<file path="src/rtl/pc_sequencer_if.sv">
// pc_sequencer_if: next-PC candidates, control events and committed fetch state
interface pc_sequencer_if;
   logic [15:0] nextPC_i;
   logic [15:0] Inc2_i;
   logic        Redirect_i;
   logic        PcStall_i;
   logic        Halt_i;
   logic        SIIC_i;
   logic        RTI_i;
   logic [15:0] PC_o;
   logic [15:0] EPC_o;
   logic        Halted_o;
   logic        InExc_o;
   logic        FlushIF_o;
   logic [15:0] FetchCount_o;
   modport master (
      output nextPC_i, Inc2_i, Redirect_i, PcStall_i, Halt_i, SIIC_i, RTI_i,
      input  PC_o, EPC_o, Halted_o, InExc_o, FlushIF_o, FetchCount_o
   );
   modport slave (
      input  nextPC_i, Inc2_i, Redirect_i, PcStall_i, Halt_i, SIIC_i, RTI_i,
      output PC_o, EPC_o, Halted_o, InExc_o, FlushIF_o, FetchCount_o
   );
endinterface

</file>
<file path="src/rtl/pc_sequencer.sv">
// pc_sequencer: registered PC, EPC, halt/exception state and fetch counter
module pc_sequencer #(
   parameter logic [15:0] RESET_PC   = 16'h0000,
   parameter logic [15:0] EXC_VECTOR = 16'h0002
) (
   input logic           clk,
   input logic           rst,
   pc_sequencer_if.slave bus
);
   typedef enum logic [1:0] {RUN, HANDLER, HALTED} state_t;
   state_t      state_q;
   logic [15:0] pc_q, epc_q, cnt_q;
   logic        halted_q, inexc_q, flush_q;
   // Control FSM: Halt > SIIC (RUN only) > PcStall > RTI (HANDLER only) > advance
   always_ff @(posedge clk) begin
      if (rst) begin
         state_q  <= RUN;
         pc_q     <= RESET_PC;
         epc_q    <= 16'h0000;
         cnt_q    <= 16'h0000;
         halted_q <= 1'b0;
         inexc_q  <= 1'b0;
         flush_q  <= 1'b0;
      end else if (state_q == HALTED) begin
         flush_q <= 1'b0;
      end else if (bus.Halt_i) begin
         state_q  <= HALTED;
         halted_q <= 1'b1;
         inexc_q  <= 1'b0;
         flush_q  <= 1'b0;
      end else if (bus.SIIC_i && state_q == RUN) begin
         state_q <= HANDLER;
         epc_q   <= bus.Inc2_i;
         pc_q    <= EXC_VECTOR;
         inexc_q <= 1'b1;
         flush_q <= 1'b1;
         cnt_q   <= cnt_q + 16'd1;
      end else if (bus.PcStall_i) begin
         flush_q <= 1'b0;
      end else if (bus.RTI_i && state_q == HANDLER) begin
         state_q <= RUN;
         pc_q    <= epc_q;
         inexc_q <= 1'b0;
         flush_q <= 1'b1;
         cnt_q   <= cnt_q + 16'd1;
      end else begin
         pc_q    <= bus.nextPC_i;
         flush_q <= bus.Redirect_i;
         cnt_q   <= cnt_q + 16'd1;
      end
   end
   assign bus.PC_o         = pc_q;
   assign bus.EPC_o        = epc_q;
   assign bus.Halted_o     = halted_q;
   assign bus.InExc_o      = inexc_q;
   assign bus.FlushIF_o    = flush_q;
   assign bus.FetchCount_o = cnt_q;
endmodule

</file>
<file path="src/flat_wrapper.sv">
// flat-port wrapper written by rule: the top's interface ports become plain ports
module pc_sequencer_flat 
#(
   parameter logic [15:0] RESET_PC   = 16'h0000,
   parameter logic [15:0] EXC_VECTOR = 16'h0002
)
  (clk, rst, bus_nextPC_i, bus_Inc2_i, bus_Redirect_i, bus_PcStall_i, bus_Halt_i, bus_SIIC_i, bus_RTI_i, bus_PC_o, bus_EPC_o, bus_Halted_o, bus_InExc_o, bus_FlushIF_o, bus_FetchCount_o);
  pc_sequencer_if bus_i ();
  input logic clk;
  input logic rst;
  input wire logic [$bits(bus_i.nextPC_i)-1:0] bus_nextPC_i;
  input wire logic [$bits(bus_i.Inc2_i)-1:0] bus_Inc2_i;
  input wire logic [$bits(bus_i.Redirect_i)-1:0] bus_Redirect_i;
  input wire logic [$bits(bus_i.PcStall_i)-1:0] bus_PcStall_i;
  input wire logic [$bits(bus_i.Halt_i)-1:0] bus_Halt_i;
  input wire logic [$bits(bus_i.SIIC_i)-1:0] bus_SIIC_i;
  input wire logic [$bits(bus_i.RTI_i)-1:0] bus_RTI_i;
  output wire logic [$bits(bus_i.PC_o)-1:0] bus_PC_o;
  output wire logic [$bits(bus_i.EPC_o)-1:0] bus_EPC_o;
  output wire logic [$bits(bus_i.Halted_o)-1:0] bus_Halted_o;
  output wire logic [$bits(bus_i.InExc_o)-1:0] bus_InExc_o;
  output wire logic [$bits(bus_i.FlushIF_o)-1:0] bus_FlushIF_o;
  output wire logic [$bits(bus_i.FetchCount_o)-1:0] bus_FetchCount_o;
  assign bus_i.nextPC_i = bus_nextPC_i;
  assign bus_i.Inc2_i = bus_Inc2_i;
  assign bus_i.Redirect_i = bus_Redirect_i;
  assign bus_i.PcStall_i = bus_PcStall_i;
  assign bus_i.Halt_i = bus_Halt_i;
  assign bus_i.SIIC_i = bus_SIIC_i;
  assign bus_i.RTI_i = bus_RTI_i;
  assign bus_PC_o = bus_i.PC_o;
  assign bus_EPC_o = bus_i.EPC_o;
  assign bus_Halted_o = bus_i.Halted_o;
  assign bus_InExc_o = bus_i.InExc_o;
  assign bus_FlushIF_o = bus_i.FlushIF_o;
  assign bus_FetchCount_o = bus_i.FetchCount_o;
  pc_sequencer #(.RESET_PC(RESET_PC), .EXC_VECTOR(EXC_VECTOR)) u_core (.clk(clk), .rst(rst), .bus(bus_i));
endmodule
</file>
<file path="config.mk">
export PLATFORM = asap7
export DESIGN_NAME = pc_sequencer_flat
export DESIGN_NICKNAME = d
export VERILOG_FILES = /design/src/rtl/pc_sequencer_if.sv /design/src/rtl/pc_sequencer.sv /design/src/flat_wrapper.sv
export SDC_FILE = /design/constraint.sdc
export NUM_CORES = 1
export LEC_CHECK = 0
export ABC_AREA = 0
export BUFFER_PORTS_ARGS = -buffer_cell BUFx2_ASAP7_75t_R
export CAP_MARGIN = 15
export CORE_ASPECT_RATIO = 0.7
export CORE_MARGIN = 1.2
export CORE_UTILIZATION = 56
export CORNER = TC
export CTS_CLUSTER_DIAMETER = 25
export DETAILED_ROUTE_END_ITERATION = 8
export GPL_ROUTABILITY_DRIVEN = 1
export PLACE_DENSITY = 0.95
export SYNTH_ARGS = -nofsm -noshare
export SYNTH_HDL_FRONTEND = slang
export SYNTH_SLANG_ARGS = --single-unit
export TNS_END_PERCENT = 100
</file>
<file path="constraint.sdc">
# times in ps, capacitances in fF
create_clock -name clk -period 750 [get_ports clk]
set_input_delay 150 -clock clk [delete_from_list [all_inputs] [get_ports clk]]
set_output_delay 150 -clock clk [all_outputs]
set_load 1 [all_outputs]
</file>
Word level (Yosys, flattened, before mapping)
Cells that the tools add are included.

storage, ports and cells
  flip-flop bits (word level) = 53
  bits of input ports = 39

cells by class
  add/subtract/negate cells = 1
  eq/ne operators = 4
  mux-type cells = 16
  bitwise gates (word level) = 2
  reduce and logical (&&, ||, !) cells = 9

operator list
  kind                                                                     number
  16-bit two-way mux                                                       5
  16-bit by 1-bit adder with 16-bit output, second input constant          1
  3-bit AND reduction                                                      3
  2-bit two-way mux                                                        4
  1-bit two-way mux                                                        7
  3-bit by 1-bit inequality test with 1-bit output, second input constant  1
  3-bit nonzero test                                                       1
  3-bit OR reduction                                                       1
  2-bit by 1-bit == test with 1-bit output, second input constant          1
  2-bit == test, second input constant                                     1
  1-bit logical AND                                                        2
  2-bit zero test                                                          1
  2-bit by 1-bit inequality test with 1-bit output, second input constant  1
  1-bit NOT                                                                2
  2-bit AND reduction                                                      1

Depth between registers and ports, before layout
Gate-level depths: netlist (run 1).

  depth after elaboration = 6
  gate-level depth with buffers = 7
  depth with buffers taken out = 5

Worst setup path before layout (run 1)
Ideal clock, no wire load.

  path kind = input-to-reg
  from = input port bus_SIIC_i
  to = register u_core.pc_q[10] (netlist: u_core.bus.PC_o[10])
  arrival time = 318.5 ps
  slack = 410.0 ps
  cell stages on the path = 7
  path buffers = 3
  path through = NAND2x1 -> AO221x1 -> BUFx2 -> BUFx3 -> BUFx2 -> NAND2x1 -> AOI21x1

on the way
  word-level cells in the longest chain between the ends = 3
  elaborated cells between the ends (all ways) = 4
  those cells by class = 1 x eq/ne; 1 x mux; 2 x reduce/logical

RTL lines
  item                                                        line                text
  from (decl)                                                 flat_wrapper.sv:16  input wire logic [$bits(bus_i.SIIC_i)-1:0] bus_SIIC_i;
  1-bit logical AND (*)                                       pc_sequencer.sv:31  end else if (bus.SIIC_i && state_q == RUN) begin
  2-bit by 1-bit inequality test with 1-bit output (no line)  -
  3-bit AND reduction (no line)                               -
  to (signal assigned)                                        pc_sequencer.sv:42  pc_q <= epc_q;
  to (signal assigned)                                        pc_sequencer.sv:47  pc_q <= bus.nextPC_i;
  to (decl)                                                   pc_sequencer.sv:12  logic [15:0] pc_q, epc_q, cnt_q;

Mark *: on every way between the ends. The rest lies on a longest branch, timed or not.
A chain may end at the register's enable or synchronous reset.

Worst setup path in the final report (run 1)
  from = input port bus_SIIC_i
  to = register u_core.cnt_q[15] (netlist: u_core.bus.FetchCount_o[15])

on the way
  word-level cells in the longest chain between the ends = 3
  elaborated cells between the ends (all ways) = 4
  those cells by class = 1 x eq/ne; 1 x mux; 2 x reduce/logical

RTL lines
  item                                                        line                text
  1-bit logical AND (*)                                       pc_sequencer.sv:31
  2-bit by 1-bit inequality test with 1-bit output (no line)  -
  3-bit AND reduction (no line)                               -
  to (signal assigned)                                        pc_sequencer.sv:37  cnt_q <= cnt_q + 16'd1;
  to (signal assigned)                                        pc_sequencer.sv:45  cnt_q <= cnt_q + 16'd1;
  to (signal assigned)                                        pc_sequencer.sv:49  cnt_q <= cnt_q + 16'd1;
  to (decl)                                                   pc_sequencer.sv:12

Marks and branches as above.

==> impl_metrics.py, run 1 <==
metrics = {
    "status": {
        "status": "completed",
    },
    "synth": {
        "synth_area_leaders": "DFFHQNx1 (42%), NAND2x1 (14%), AO21x1 (7.8%), INVx1 (6.5%), OA211x2 (5.8%)",
        "netlist.area_leader.share_pct": 41.99,
        "ys_warn_count": 1,
        "synthArstFlopShare_pct": 0,
        "synthFlopType": "DFFHQNx1",
        "yosysSeqAreaShare_pct": 41.99,
        "ys_ff_latch": 52,
        "syn_avg_cell_area_um2": 0.1192,
        "syn-num-nets": 342,
        "synth_cells": 303,
        "synthDistinctLibCells": 21,
        "yosysTopAreaCell": "DFFHQNx1",
        "synth_area_um2": 36.12,
    },
    "clock_tree": {
        "cts_resized": 0,
        "cts-htree-levels": 2,
        "cts_setup_buffers": 0,
        "root_buffer": "BUFx2",
        "cts_tree": "built",
        "cts_buffers": 5,
        "cts.sinks": 52,
        "cts.path.max_buffers": 2,
        "hold_buffers": 0,
        "insertion_delay_ps": 60,
        "path_clk_slew_ps": 48,
    },
    "die": {
        "io_pins": 90,
        "die-width_um": 12.00,
        "core_um2": 61.59,
        "start_util_pct": 58.64,
        "die_h_um": 9.119,
        "num_rows": 24,
        "die_area_um2": 109.4,
    },
    "timing": {
        "tightest_slew_ps": 240.6,
        "setup_viol": 0,
        "finClkSkew_ps": 6.503,
        "fmax_mhz": 2662,
        "finalHoldViolCount": 0,
        "fin_crit_ps": 375.7,
        "setup_ws_ps": 374.3,
        "fin_crit_sh_pct": 50.09,
        "slew_viol_final": 0,
        "rsz0062_at_grt": "no",
        "slew_headroom_pct": 24.80,
        "tns_ps": 0,
    },
    "critical_path": {
        "path_cells": "BUFx2 -> NAND2x1 -> AO221x1 -> OR2x2 -> OR3x1 -> AND3x1",
        "rr_worst_depth": 5,
        "r2r_setup_slack_ps": 389,
        "critical_path.slowest_cell": "AO221x1",
        "crit_arrival_ps": 422,
        "crit_type": "input port to flip-flop",
        "end_kind": "flip-flop",
        "r2r-start": "u_core.state_q[0]$_SDFFE_PP0P_",
        "worstPathRequired_ps": 796,
        "cpPeakStageDelay_ps": 125,
        "cp-start-kind": "input port",
        "worstPathMaxFanout": 28,
        "r2r-end": "u_core.bus.FetchCount_o[15]$_SDFFE_PP0P_",
    },
    "place": {
        "dp_hpwl_um": 595,
        "place_area_um2": 42.75,
        "io_buffers": 89,
        "placed_cells": 423,
        "place_ws_ps": 310.0,
        "gp_routability_congestion": 0.5628,
    },
    "routing": {
        "first_pass_iters": 4,
        "drc": 0,
        "routed_via_density": 6.415,
        "dr_total_vias": 2765,
        "dr.first_iter.drc_count": 89,
        "postRouteAntennaNets": 0,
        "wl_um": 736,
        "wire_per_inst_um": 1.708,
    },
    "grt": {
        "m3_usage_pct": 16.16,
        "grt_overflow": 0,
        "grt_use_m2_pct": 17.62,
        "grt_usage_pct": 8.234,
        "top_usage_layer": "M2",
        "grt_use_m4_pct": 2.703,
        "grt_pass1_vias": 2665,
        "grt_max_degree": 37,
        "grt_pass1_wl_um": 1178,
    },
    "min_path": {
        "min_to": "u_core.bus.Halted_o$_SDFFE_PP0P_",
        "hold_start": "u_core.bus.Halted_o$_SDFFE_PP0P_",
        "holdPathStages": 2,
        "hp-class": "flip-flop to flip-flop",
    },
    "finish": {
        "final_util_pct": 71.59,
        "finalNetCount": 421,
        "syn2layout_area_growth_pct": 22.08,
        "postLayoutCellArea_um2": 44.09,
        "fin_cells": 431,
        "drive_above_1_share_pct": 33.42,
        "diodes": 0,
    },
    "power_and_ir_drop": {
        "leakagePower_uw": 0.03971,
        "ir_drop_mv": 2.101,
        "p_per_area_nw_per_um2": 4036,
    },
    "flow_run": {
        "drv_cap": 0,
    },
}
[flip-flops by register name, summed over array words and instances, names as in the netlist]
register,flops
u_core.bus.EPC_o,16
u_core.bus.FetchCount_o,16
u_core.bus.PC_o,16
u_core.state_q,2
u_core.bus.FlushIF_o,1
u_core.bus.Halted_o,1
[routing by layer]
metal	share of wire [%]	vias up	routed length [um]
M2	37	1374	269
M7	0	-	0
M5	7.7	0	57
M6	0	0	0
M1	-	1137	-
M4	9.6	65	71
M3	46	189	337
[metrics by stage]
stage	total power, uW	hold WS, ps
after floorplan	110.9	65.65
after global placement	118.9	67.95
after detailed placement	119.2	67.78
after CTS	177.9	66.67
after global routing	181.8	71.08
final	178.0	66.69
[where the power goes]
part / internal, uW / total, uW / switching (uW)
clock: 34.1 / 62.6 / 28.4
sequential: 86.1 / 87.5 / 1.43
combinational: 13.3 / 27.8 / 14.6
[cell usage in the layout, fill, tap and decap left out]
cell,netlist,layout
INVx1,54,54
AOI211x1,1,1
AND3x1,16,16
BUFx24,0,2
OA211x2,18,18
AO21x1,32,32
AND2x2,2,2
AO221x1,1,1
AOI21x1,16,16
OR2x2,5,5
INVx2,1,1
INVx5,0,1
NAND2x1,59,59
OA21x2,4,4
OR5x1,2,2
BUFx2,16,94
OR3x1,13,13
OAI21x1,4,4
DFFHQNx1,52,52
OR4x1,4,4
AOI221x1,1,1
XNOR2x2,1,1
[cell families after synthesis]
kind of cell	after synthesis	share of synthesized area [%]
buffers and inverters	72	10.17
xor gates and xnor gates	1	0.4441
AOI/OAI and AO/OA	77	22.61
DFF	52	41.99
and+or+nand+nor	101	24.79
[worst max-delay path, delay by kind of cell]
family / cells / cell delay, ps
and+or+nand+nor: 4 / 124
AOI/OAI and AO/OA: 1 / 125
buffers and inverters: 1 / 17
[cell type report]
type	instances	area [um^2]
fill	315	17.50
clock buffer	7	1.239
timing repair buffer	89	6.488
clock inverter	1	0.1021
tap	48	1.400
multi-input combinational	179	17.28
inverter	55	2.420
sequential	52	15.16
[cells in the mapped netlist, drive strengths merged, types with 5 or more instances]
library cell / n
OR2: 5
BUF: 17
OA211: 18
DFFHQN: 52
NAND2: 59
INV: 55
AND3: 16
AOI21: 16
OR3: 13
AO21: 32
[worst max-delay path by stage]
stage | cells after the start | to | from | slack (ps)
5_1_grt | 6 | u_core.bus.FetchCount_o[15]$_SDFFE_PP0P_ | bus_SIIC_i | 368
3_5_place_dp | 6 | u_core.bus.FetchCount_o[15]$_SDFFE_PP0P_ | bus_SIIC_i | 310
2_1_floorplan | 7 | u_core.bus.PC_o[10]$_SDFFE_PP0P_ | bus_SIIC_i | 410
4_1_cts | 6 | u_core.bus.FetchCount_o[15]$_SDFFE_PP0P_ | bus_SIIC_i | 376
6_report | 6 | u_core.bus.FetchCount_o[15]$_SDFFE_PP0P_ | bus_SIIC_i | 374
3_3_place_gp | 6 | u_core.bus.FetchCount_o[15]$_SDFFE_PP0P_ | bus_SIIC_i | 312
(Power assumes the default switching activity.)
==> inputs of run 2 (changes only) <==
- CORE_UTILIZATION: 56 -> 52
- PLACE_DENSITY: 0.95 -> 0.92
- clock period: 750 -> 360 ps (I/O delays scaled with it)
==> run 2 against run 1 <==
Sequential share of layout area shrank 0.25 points. Worst setup slack lost 310 ps. Highest routed layer unchanged. Non-clock buffer count grew 6.
==> impl_metrics.py, run 2 (synthesized netlist as in run 1, its figures left out) <==
metrics = {
    "grt": {
        "grt_pass1_wl_um": 1189,
        "grt_usage_pct": 7.836,
        "grt_overflow": 0,
        "grt_pass1_vias": 2661,
        "grt_max_degree": 37,
    },
    "clock_tree": {
        "cts_buffers": 5,
        "cts_setup_buffers": 0,
        "cts.path.max_buffers": 2,
        "path_clk_slew_ps": 45,
        "cts.sinks": 52,
        "cts_tree": "built",
        "hold_buffers": 0,
        "root_buffer": "BUFx2",
        "cts-htree-levels": 2,
        "insertion_delay_ps": 58,
        "cts_resized": 0,
    },
    "routing": {
        "postRouteAntennaNets": 0,
        "first_pass_iters": 3,
        "routed_via_density": 6.421,
        "dr_total_vias": 2819,
        "dr.first_iter.drc_count": 97,
        "wire_per_inst_um": 1.715,
        "wl_um": 753,
        "drc": 0,
    },
    "timing": {
        "fmax_mhz": 3348,
        "setup_viol": 0,
        "rsz0062_at_grt": "no",
        "tightest_slew_ps": 106.0,
        "slew_viol_final": 0,
        "fin_crit_ps": 298.6,
        "tns_ps": 0,
        "finalHoldViolCount": 0,
        "fin_crit_sh_pct": 82.96,
        "slew_headroom_pct": 66.87,
        "finClkSkew_ps": 5.115,
    },
    "finish": {
        "syn2layout_area_growth_pct": 22.97,
        "final_cell_mix": "BUFx2 (94), NAND2x1 (59), INVx1 (54)",
        "diodes": 0,
        "finalNetCount": 427,
        "multi_input_area_um2": 17.28,
        "n_fill_cell": 375,
        "seq_area_um2": 15.16,
        "drive_above_1_share_pct": 34.45,
        "postLayoutCellArea_um2": 44.41,
        "layout.cells.most_common": "BUFx2",
    },
    "die": {
        "io_pins": 90,
        "num_rows": 25,
        "die_area_um2": 115.8,
        "die_h_um": 9.372,
        "core_um2": 66.70,
        "start_util_pct": 54.14,
        "die-width_um": 12.36,
    },
    "flow_run": {
        "drv_cap": 0,
    },
    "power_and_ir_drop": {
        "ir_drop_mv": 3.574,
        "power.total_uw": 351.1,
        "leakagePower_uw": 0.04009,
        "p_per_area_nw_per_um2": 7906,
    },
    "min_path": {
        "holdPathStages": 2,
        "min_to": "u_core.state_q[0]$_SDFFE_PP0P_",
        "hold_start": "bus_Halt_i",
        "hp-class": "input port to flip-flop",
    },
    "critical_path": {
        "worstPathMaxFanout": 6,
        "rr_worst_depth": 5,
        "end_kind": "flip-flop",
        "r2r-end": "u_core.bus.FetchCount_o[14]$_SDFFE_PP0P_",
        "worstPathRequired_ps": 408,
        "cpPeakStageDelay_ps": 75,
        "r2r-start": "u_core.bus.FetchCount_o[0]$_SDFFE_PP0P_",
        "critical_path.slowest_cell": "DFFHQNx1",
        "cp_num_buf_inv": 0,
        "crit_arrival_ps": 347,
        "critPathTopFamily": "simple AND/OR/NAND/NOR gates",
        "path_cells": "OR4x1 -> OR5x1 -> OR3x1 -> OAI21x1 -> OA211x2",
        "cp-start-kind": "flip-flop",
        "r2r_setup_slack_ps": 61,
        "crit_type": "flip-flop to flip-flop",
    },
    "place": {
        "gp_routability_congestion": 0.5455,
        "place_area_um2": 43.33,
        "dp_hpwl_um": 607.6,
        "io_buffers": 89,
    },
    "status": {
        "status": "completed",
    },
}
==> run 2: cell count changes in the layout (fill, tap and decap cells not counted), sizes merged <==
cell / delta
BUF: +6
==> run 2: area by class of cell <==
type	instances	area share, %
multi-input combinational	179	38.90
sequential	52	34.14
timing repair buffer	95	15.79
inverter	55	5.450
tap	50	3.283
clock buffer	7	2.265
clock inverter	1	0.1641
==> run 2: worst reg2reg max path, stage delays in order, from the launching register on <==
cell,delay [ps]
DFFHQNx1,75
OR4x1,54
OR5x1,67
OR3x1,49
OAI21x1,16
OA211x2,29
==> run 2: routing by layer <==
layer / track usage [%] / wire, um / part of all wire (%) / vias up
M7: 0 / 0 / 0 / -
M6: 0 / 0 / 0 / 0
M1: - / - / - / 1149
M5: 3.560 / 58 / 7.7 / 0
M2: 17.58 / 279 / 37 / 1427
M3: 14.47 / 345 / 46 / 169
M4: 2.787 / 69 / 9.2 / 74
==> run 2: power by group <==
group | switching [uW] | leakage (uW) | total [uW] | internal (uW)
registers | 3.00 | 0.0115 | 182 | 179
clock network | 54.9 | 0.00144 | 109 | 54.5
logic | 30.7 | 0.0271 | 59.3 | 28.6
total | 88.6 | 0.0401 | 351 | 262
==> run 2: how the worst max path moves through the flow <==
stage,startpoint,endpoint,cells past startpoint
finish,u_core.bus.FetchCount_o[0]$_SDFFE_PP0P_,u_core.bus.FetchCount_o[14]$_SDFFE_PP0P_,5
global route,u_core.bus.FetchCount_o[0]$_SDFFE_PP0P_,u_core.bus.FetchCount_o[14]$_SDFFE_PP0P_,5
CTS,u_core.bus.FetchCount_o[0]$_SDFFE_PP0P_,u_core.bus.FetchCount_o[14]$_SDFFE_PP0P_,5
detailed placement,u_core.bus.FetchCount_o[0]$_SDFFE_PP0P_,u_core.bus.FetchCount_o[14]$_SDFFE_PP0P_,5
global placement,u_core.bus.FetchCount_o[0]$_SDFFE_PP0P_,u_core.bus.FetchCount_o[14]$_SDFFE_PP0P_,5
floorplan,u_core.bus.FetchCount_o[0]$_SDFFE_PP0P_,u_core.bus.FetchCount_o[14]$_SDFFE_PP0P_,5
==> run 2: per-stage QoR <==
step / std cells / setup WS [ps] / utilization, % / hold slack (ps)
after floorplan: 303 / 79.71 / - / 65.65
after global placement: 431 / 72.24 / 64.96 / 67.34
after detailed placement: 431 / 64.55 / 64.96 / 69.03
after CTS: 439 / 61.71 / 66.58 / 27.37
after global routing: 439 / 52.48 / 66.58 / 24.00
final: 439 / 61.36 / 66.58 / 29.42
==> inputs of run 3 (changes only) <==
- CORE_UTILIZATION: 52 -> 47
- PLACE_DENSITY: 0.92 -> 0.89
- clock period: 360 -> 270 ps (I/O delays scaled with it)
==> run 3 against run 2 <==
Global-route usage about the same. Routed wire length grew 7.0%. Critical endpoint unchanged. Sequential power grew 33%. Power up 23%. Critical path type unchanged. Clock skew decreased by 0.51 ps. Critical path depth unchanged. Worst hold slack worse by 16 ps.
==> impl_metrics.py, run 3 (synthesized netlist as in run 1, its figures left out) <==
metrics = {
    "status": {
        "status": "completed",
    },
    "finish": {
        "drive_above_1_share_pct": 36.72,
        "diodes": 0,
        "syn2layout_area_growth_pct": 25.88,
        "layout.cells.most_common": "BUFx2",
        "final_cell_mix": "BUFx2 (95), NAND2x1 (59), INVx1 (54)",
        "finalNetCount": 442,
        "final_util_pct": 62.14,
    },
    "routing": {
        "first_pass_iters": 4,
        "drc": 0,
        "postRouteAntennaNets": 0,
        "m4_wirelength_um": 78,
        "wire_per_inst_um": 1.771,
        "dr_wl_m3_um": 397,
        "wl_m2_um": 282,
        "dr_total_vias": 2935,
        "routed_via_density": 6.451,
        "dr.first_iter.drc_count": 76,
        "wl_um": 806,
    },
    "critical_path": {
        "end_kind": "flip-flop",
        "cp-start-kind": "flip-flop",
        "worstPathMaxFanout": 6,
        "worstPathRequired_ps": 317,
        "crit_arrival_ps": 315,
        "crit_type": "flip-flop to flip-flop",
    },
    "clock_tree": {
        "cts.path.max_buffers": 2,
        "root_buffer": "BUFx2",
        "path_clk_slew_ps": 41,
        "insertion_delay_ps": 56,
        "cts_resized": 0,
        "cts.sinks": 52,
        "hold_buffers": 0,
        "cts_tree": "built",
        "cts_buffers": 5,
        "cts-htree-levels": 2,
    },
    "grt": {
        "grt_usage_pct": 7.787,
        "grt_pass1_vias": 2733,
        "grt_pass1_wl_um": 1272,
        "grt_max_degree": 21,
        "grt_overflow": 0,
    },
    "timing": {
        "finClkSkew_ps": 4.601,
        "fin_crit_sh_pct": 99.16,
        "fmax_mhz": 3735,
        "finalHoldViolCount": 0,
        "rsz0062_at_grt": "yes",
        "worst_hold_slack_ps": 13.15,
        "fin_crit_ps": 267.7,
        "tightest_slew_ps": 104.2,
        "slew_headroom_pct": 67.45,
        "tns_ps": 0,
        "setup_viol": 0,
        "slew_viol_final": 0,
    },
    "power_and_ir_drop": {
        "power.total_uw": 432.4,
        "p_per_area_nw_per_um2": 9511,
        "leakagePower_uw": 0.04229,
        "ir_drop_mv": 4.216,
    },
    "place": {
        "io_buffers": 89,
        "gp_routability_congestion": 0.5374,
        "dp_hpwl_um": 658,
    },
    "die": {
        "num_rows": 26,
        "start_util_pct": 49.36,
        "die_h_um": 9.734,
        "core_um2": 73.16,
        "io_pins": 90,
        "die_area_um2": 125.3,
        "die-width_um": 12.88,
    },
    "flow_run": {
        "drv_cap": 0,
    },
    "min_path": {
        "hp-class": "input port to flip-flop",
    },
}
## run 3: cell types whose count changed in the layout (fill, tap and decap cells not counted)
cell,previous run,this run
BUFx6f,0,2
BUFx2,94,95
BUFx3,6,19
INVx3,1,0
BUFx24,1,0
## run 3: per-layer routing
| metal | up-vias | part of all wire, % | global-route usage [%] |
|---|---|---|---|
| M5 | 0 | 5.8 | 3.244 |
| M6 | 0 | 0 | 0 |
| M4 | 70 | 9.7 | 2.802 |
| M1 | 1178 | - | - |
| M2 | 1494 | 35 | 16.22 |
| M3 | 193 | 49 | 15.55 |
| M7 | - | 0 | 0 |
## run 3: repair_timing
item / in CTS / in global routing
pin swaps: 1 / 8
setup buffers: 0 / 3
endpoints found under the setup margin: 8 / 8
## run 3: stage by stage
| step | setup WS (ps) | instances | cell area, um^2 |
|---|---|---|---|
| 5_1_grt | -5.953 | 455 | 45.46 |
| 6_report | 2.276 | 455 | 45.46 |
| 3_3_place_gp | 5.098 | 445 | 44.56 |
| 2_1_floorplan | -9.223 | 303 | 36.13 |
| 4_1_cts | 0.4940 | 452 | 45.20 |
| 3_5_place_dp | -3.237 | 445 | 44.56 |
## run 3: area by class of cell
class	instances	area, um^2
tap	52	1.516
multi-input combinational	179	17.28
timing repair buffer	110	8.442
inverter	55	2.420
fill	401	27.70
clock buffer	7	0.6415
sequential	52	15.16
## run 3: final timing paths
check	slack (ps)	start	end	depth (start not counted)
setup / recovery	2	u_core.bus.FetchCount_o[2]$_SDFFE_PP0P_	u_core.bus.FetchCount_o[14]$_SDFFE_PP0P_	5
hold / removal	13	bus_Halt_i	u_core.state_q[0]$_SDFFE_PP0P_	2
setup reg to reg	2	u_core.bus.FetchCount_o[2]$_SDFFE_PP0P_	u_core.bus.FetchCount_o[14]$_SDFFE_PP0P_	5
hold reg to reg	66	u_core.bus.Halted_o$_SDFFE_PP0P_	u_core.bus.Halted_o$_SDFFE_PP0P_	2
## run 3: critical path, stage by stage (launching register included)
cell and delay (ps):
DFFHQNx1 61, OR4x1 51, OR5x1 63, OR3x1 41, OAI21x1 13, OA211x2 28
## run 3: power breakdown
part           internal [uW]  switching, uW  total [uW]
Sequential               239           3.13         242
Combinational           41.3           43.0        84.3
Clock                   38.1           67.5         106
Total                    319            114         432
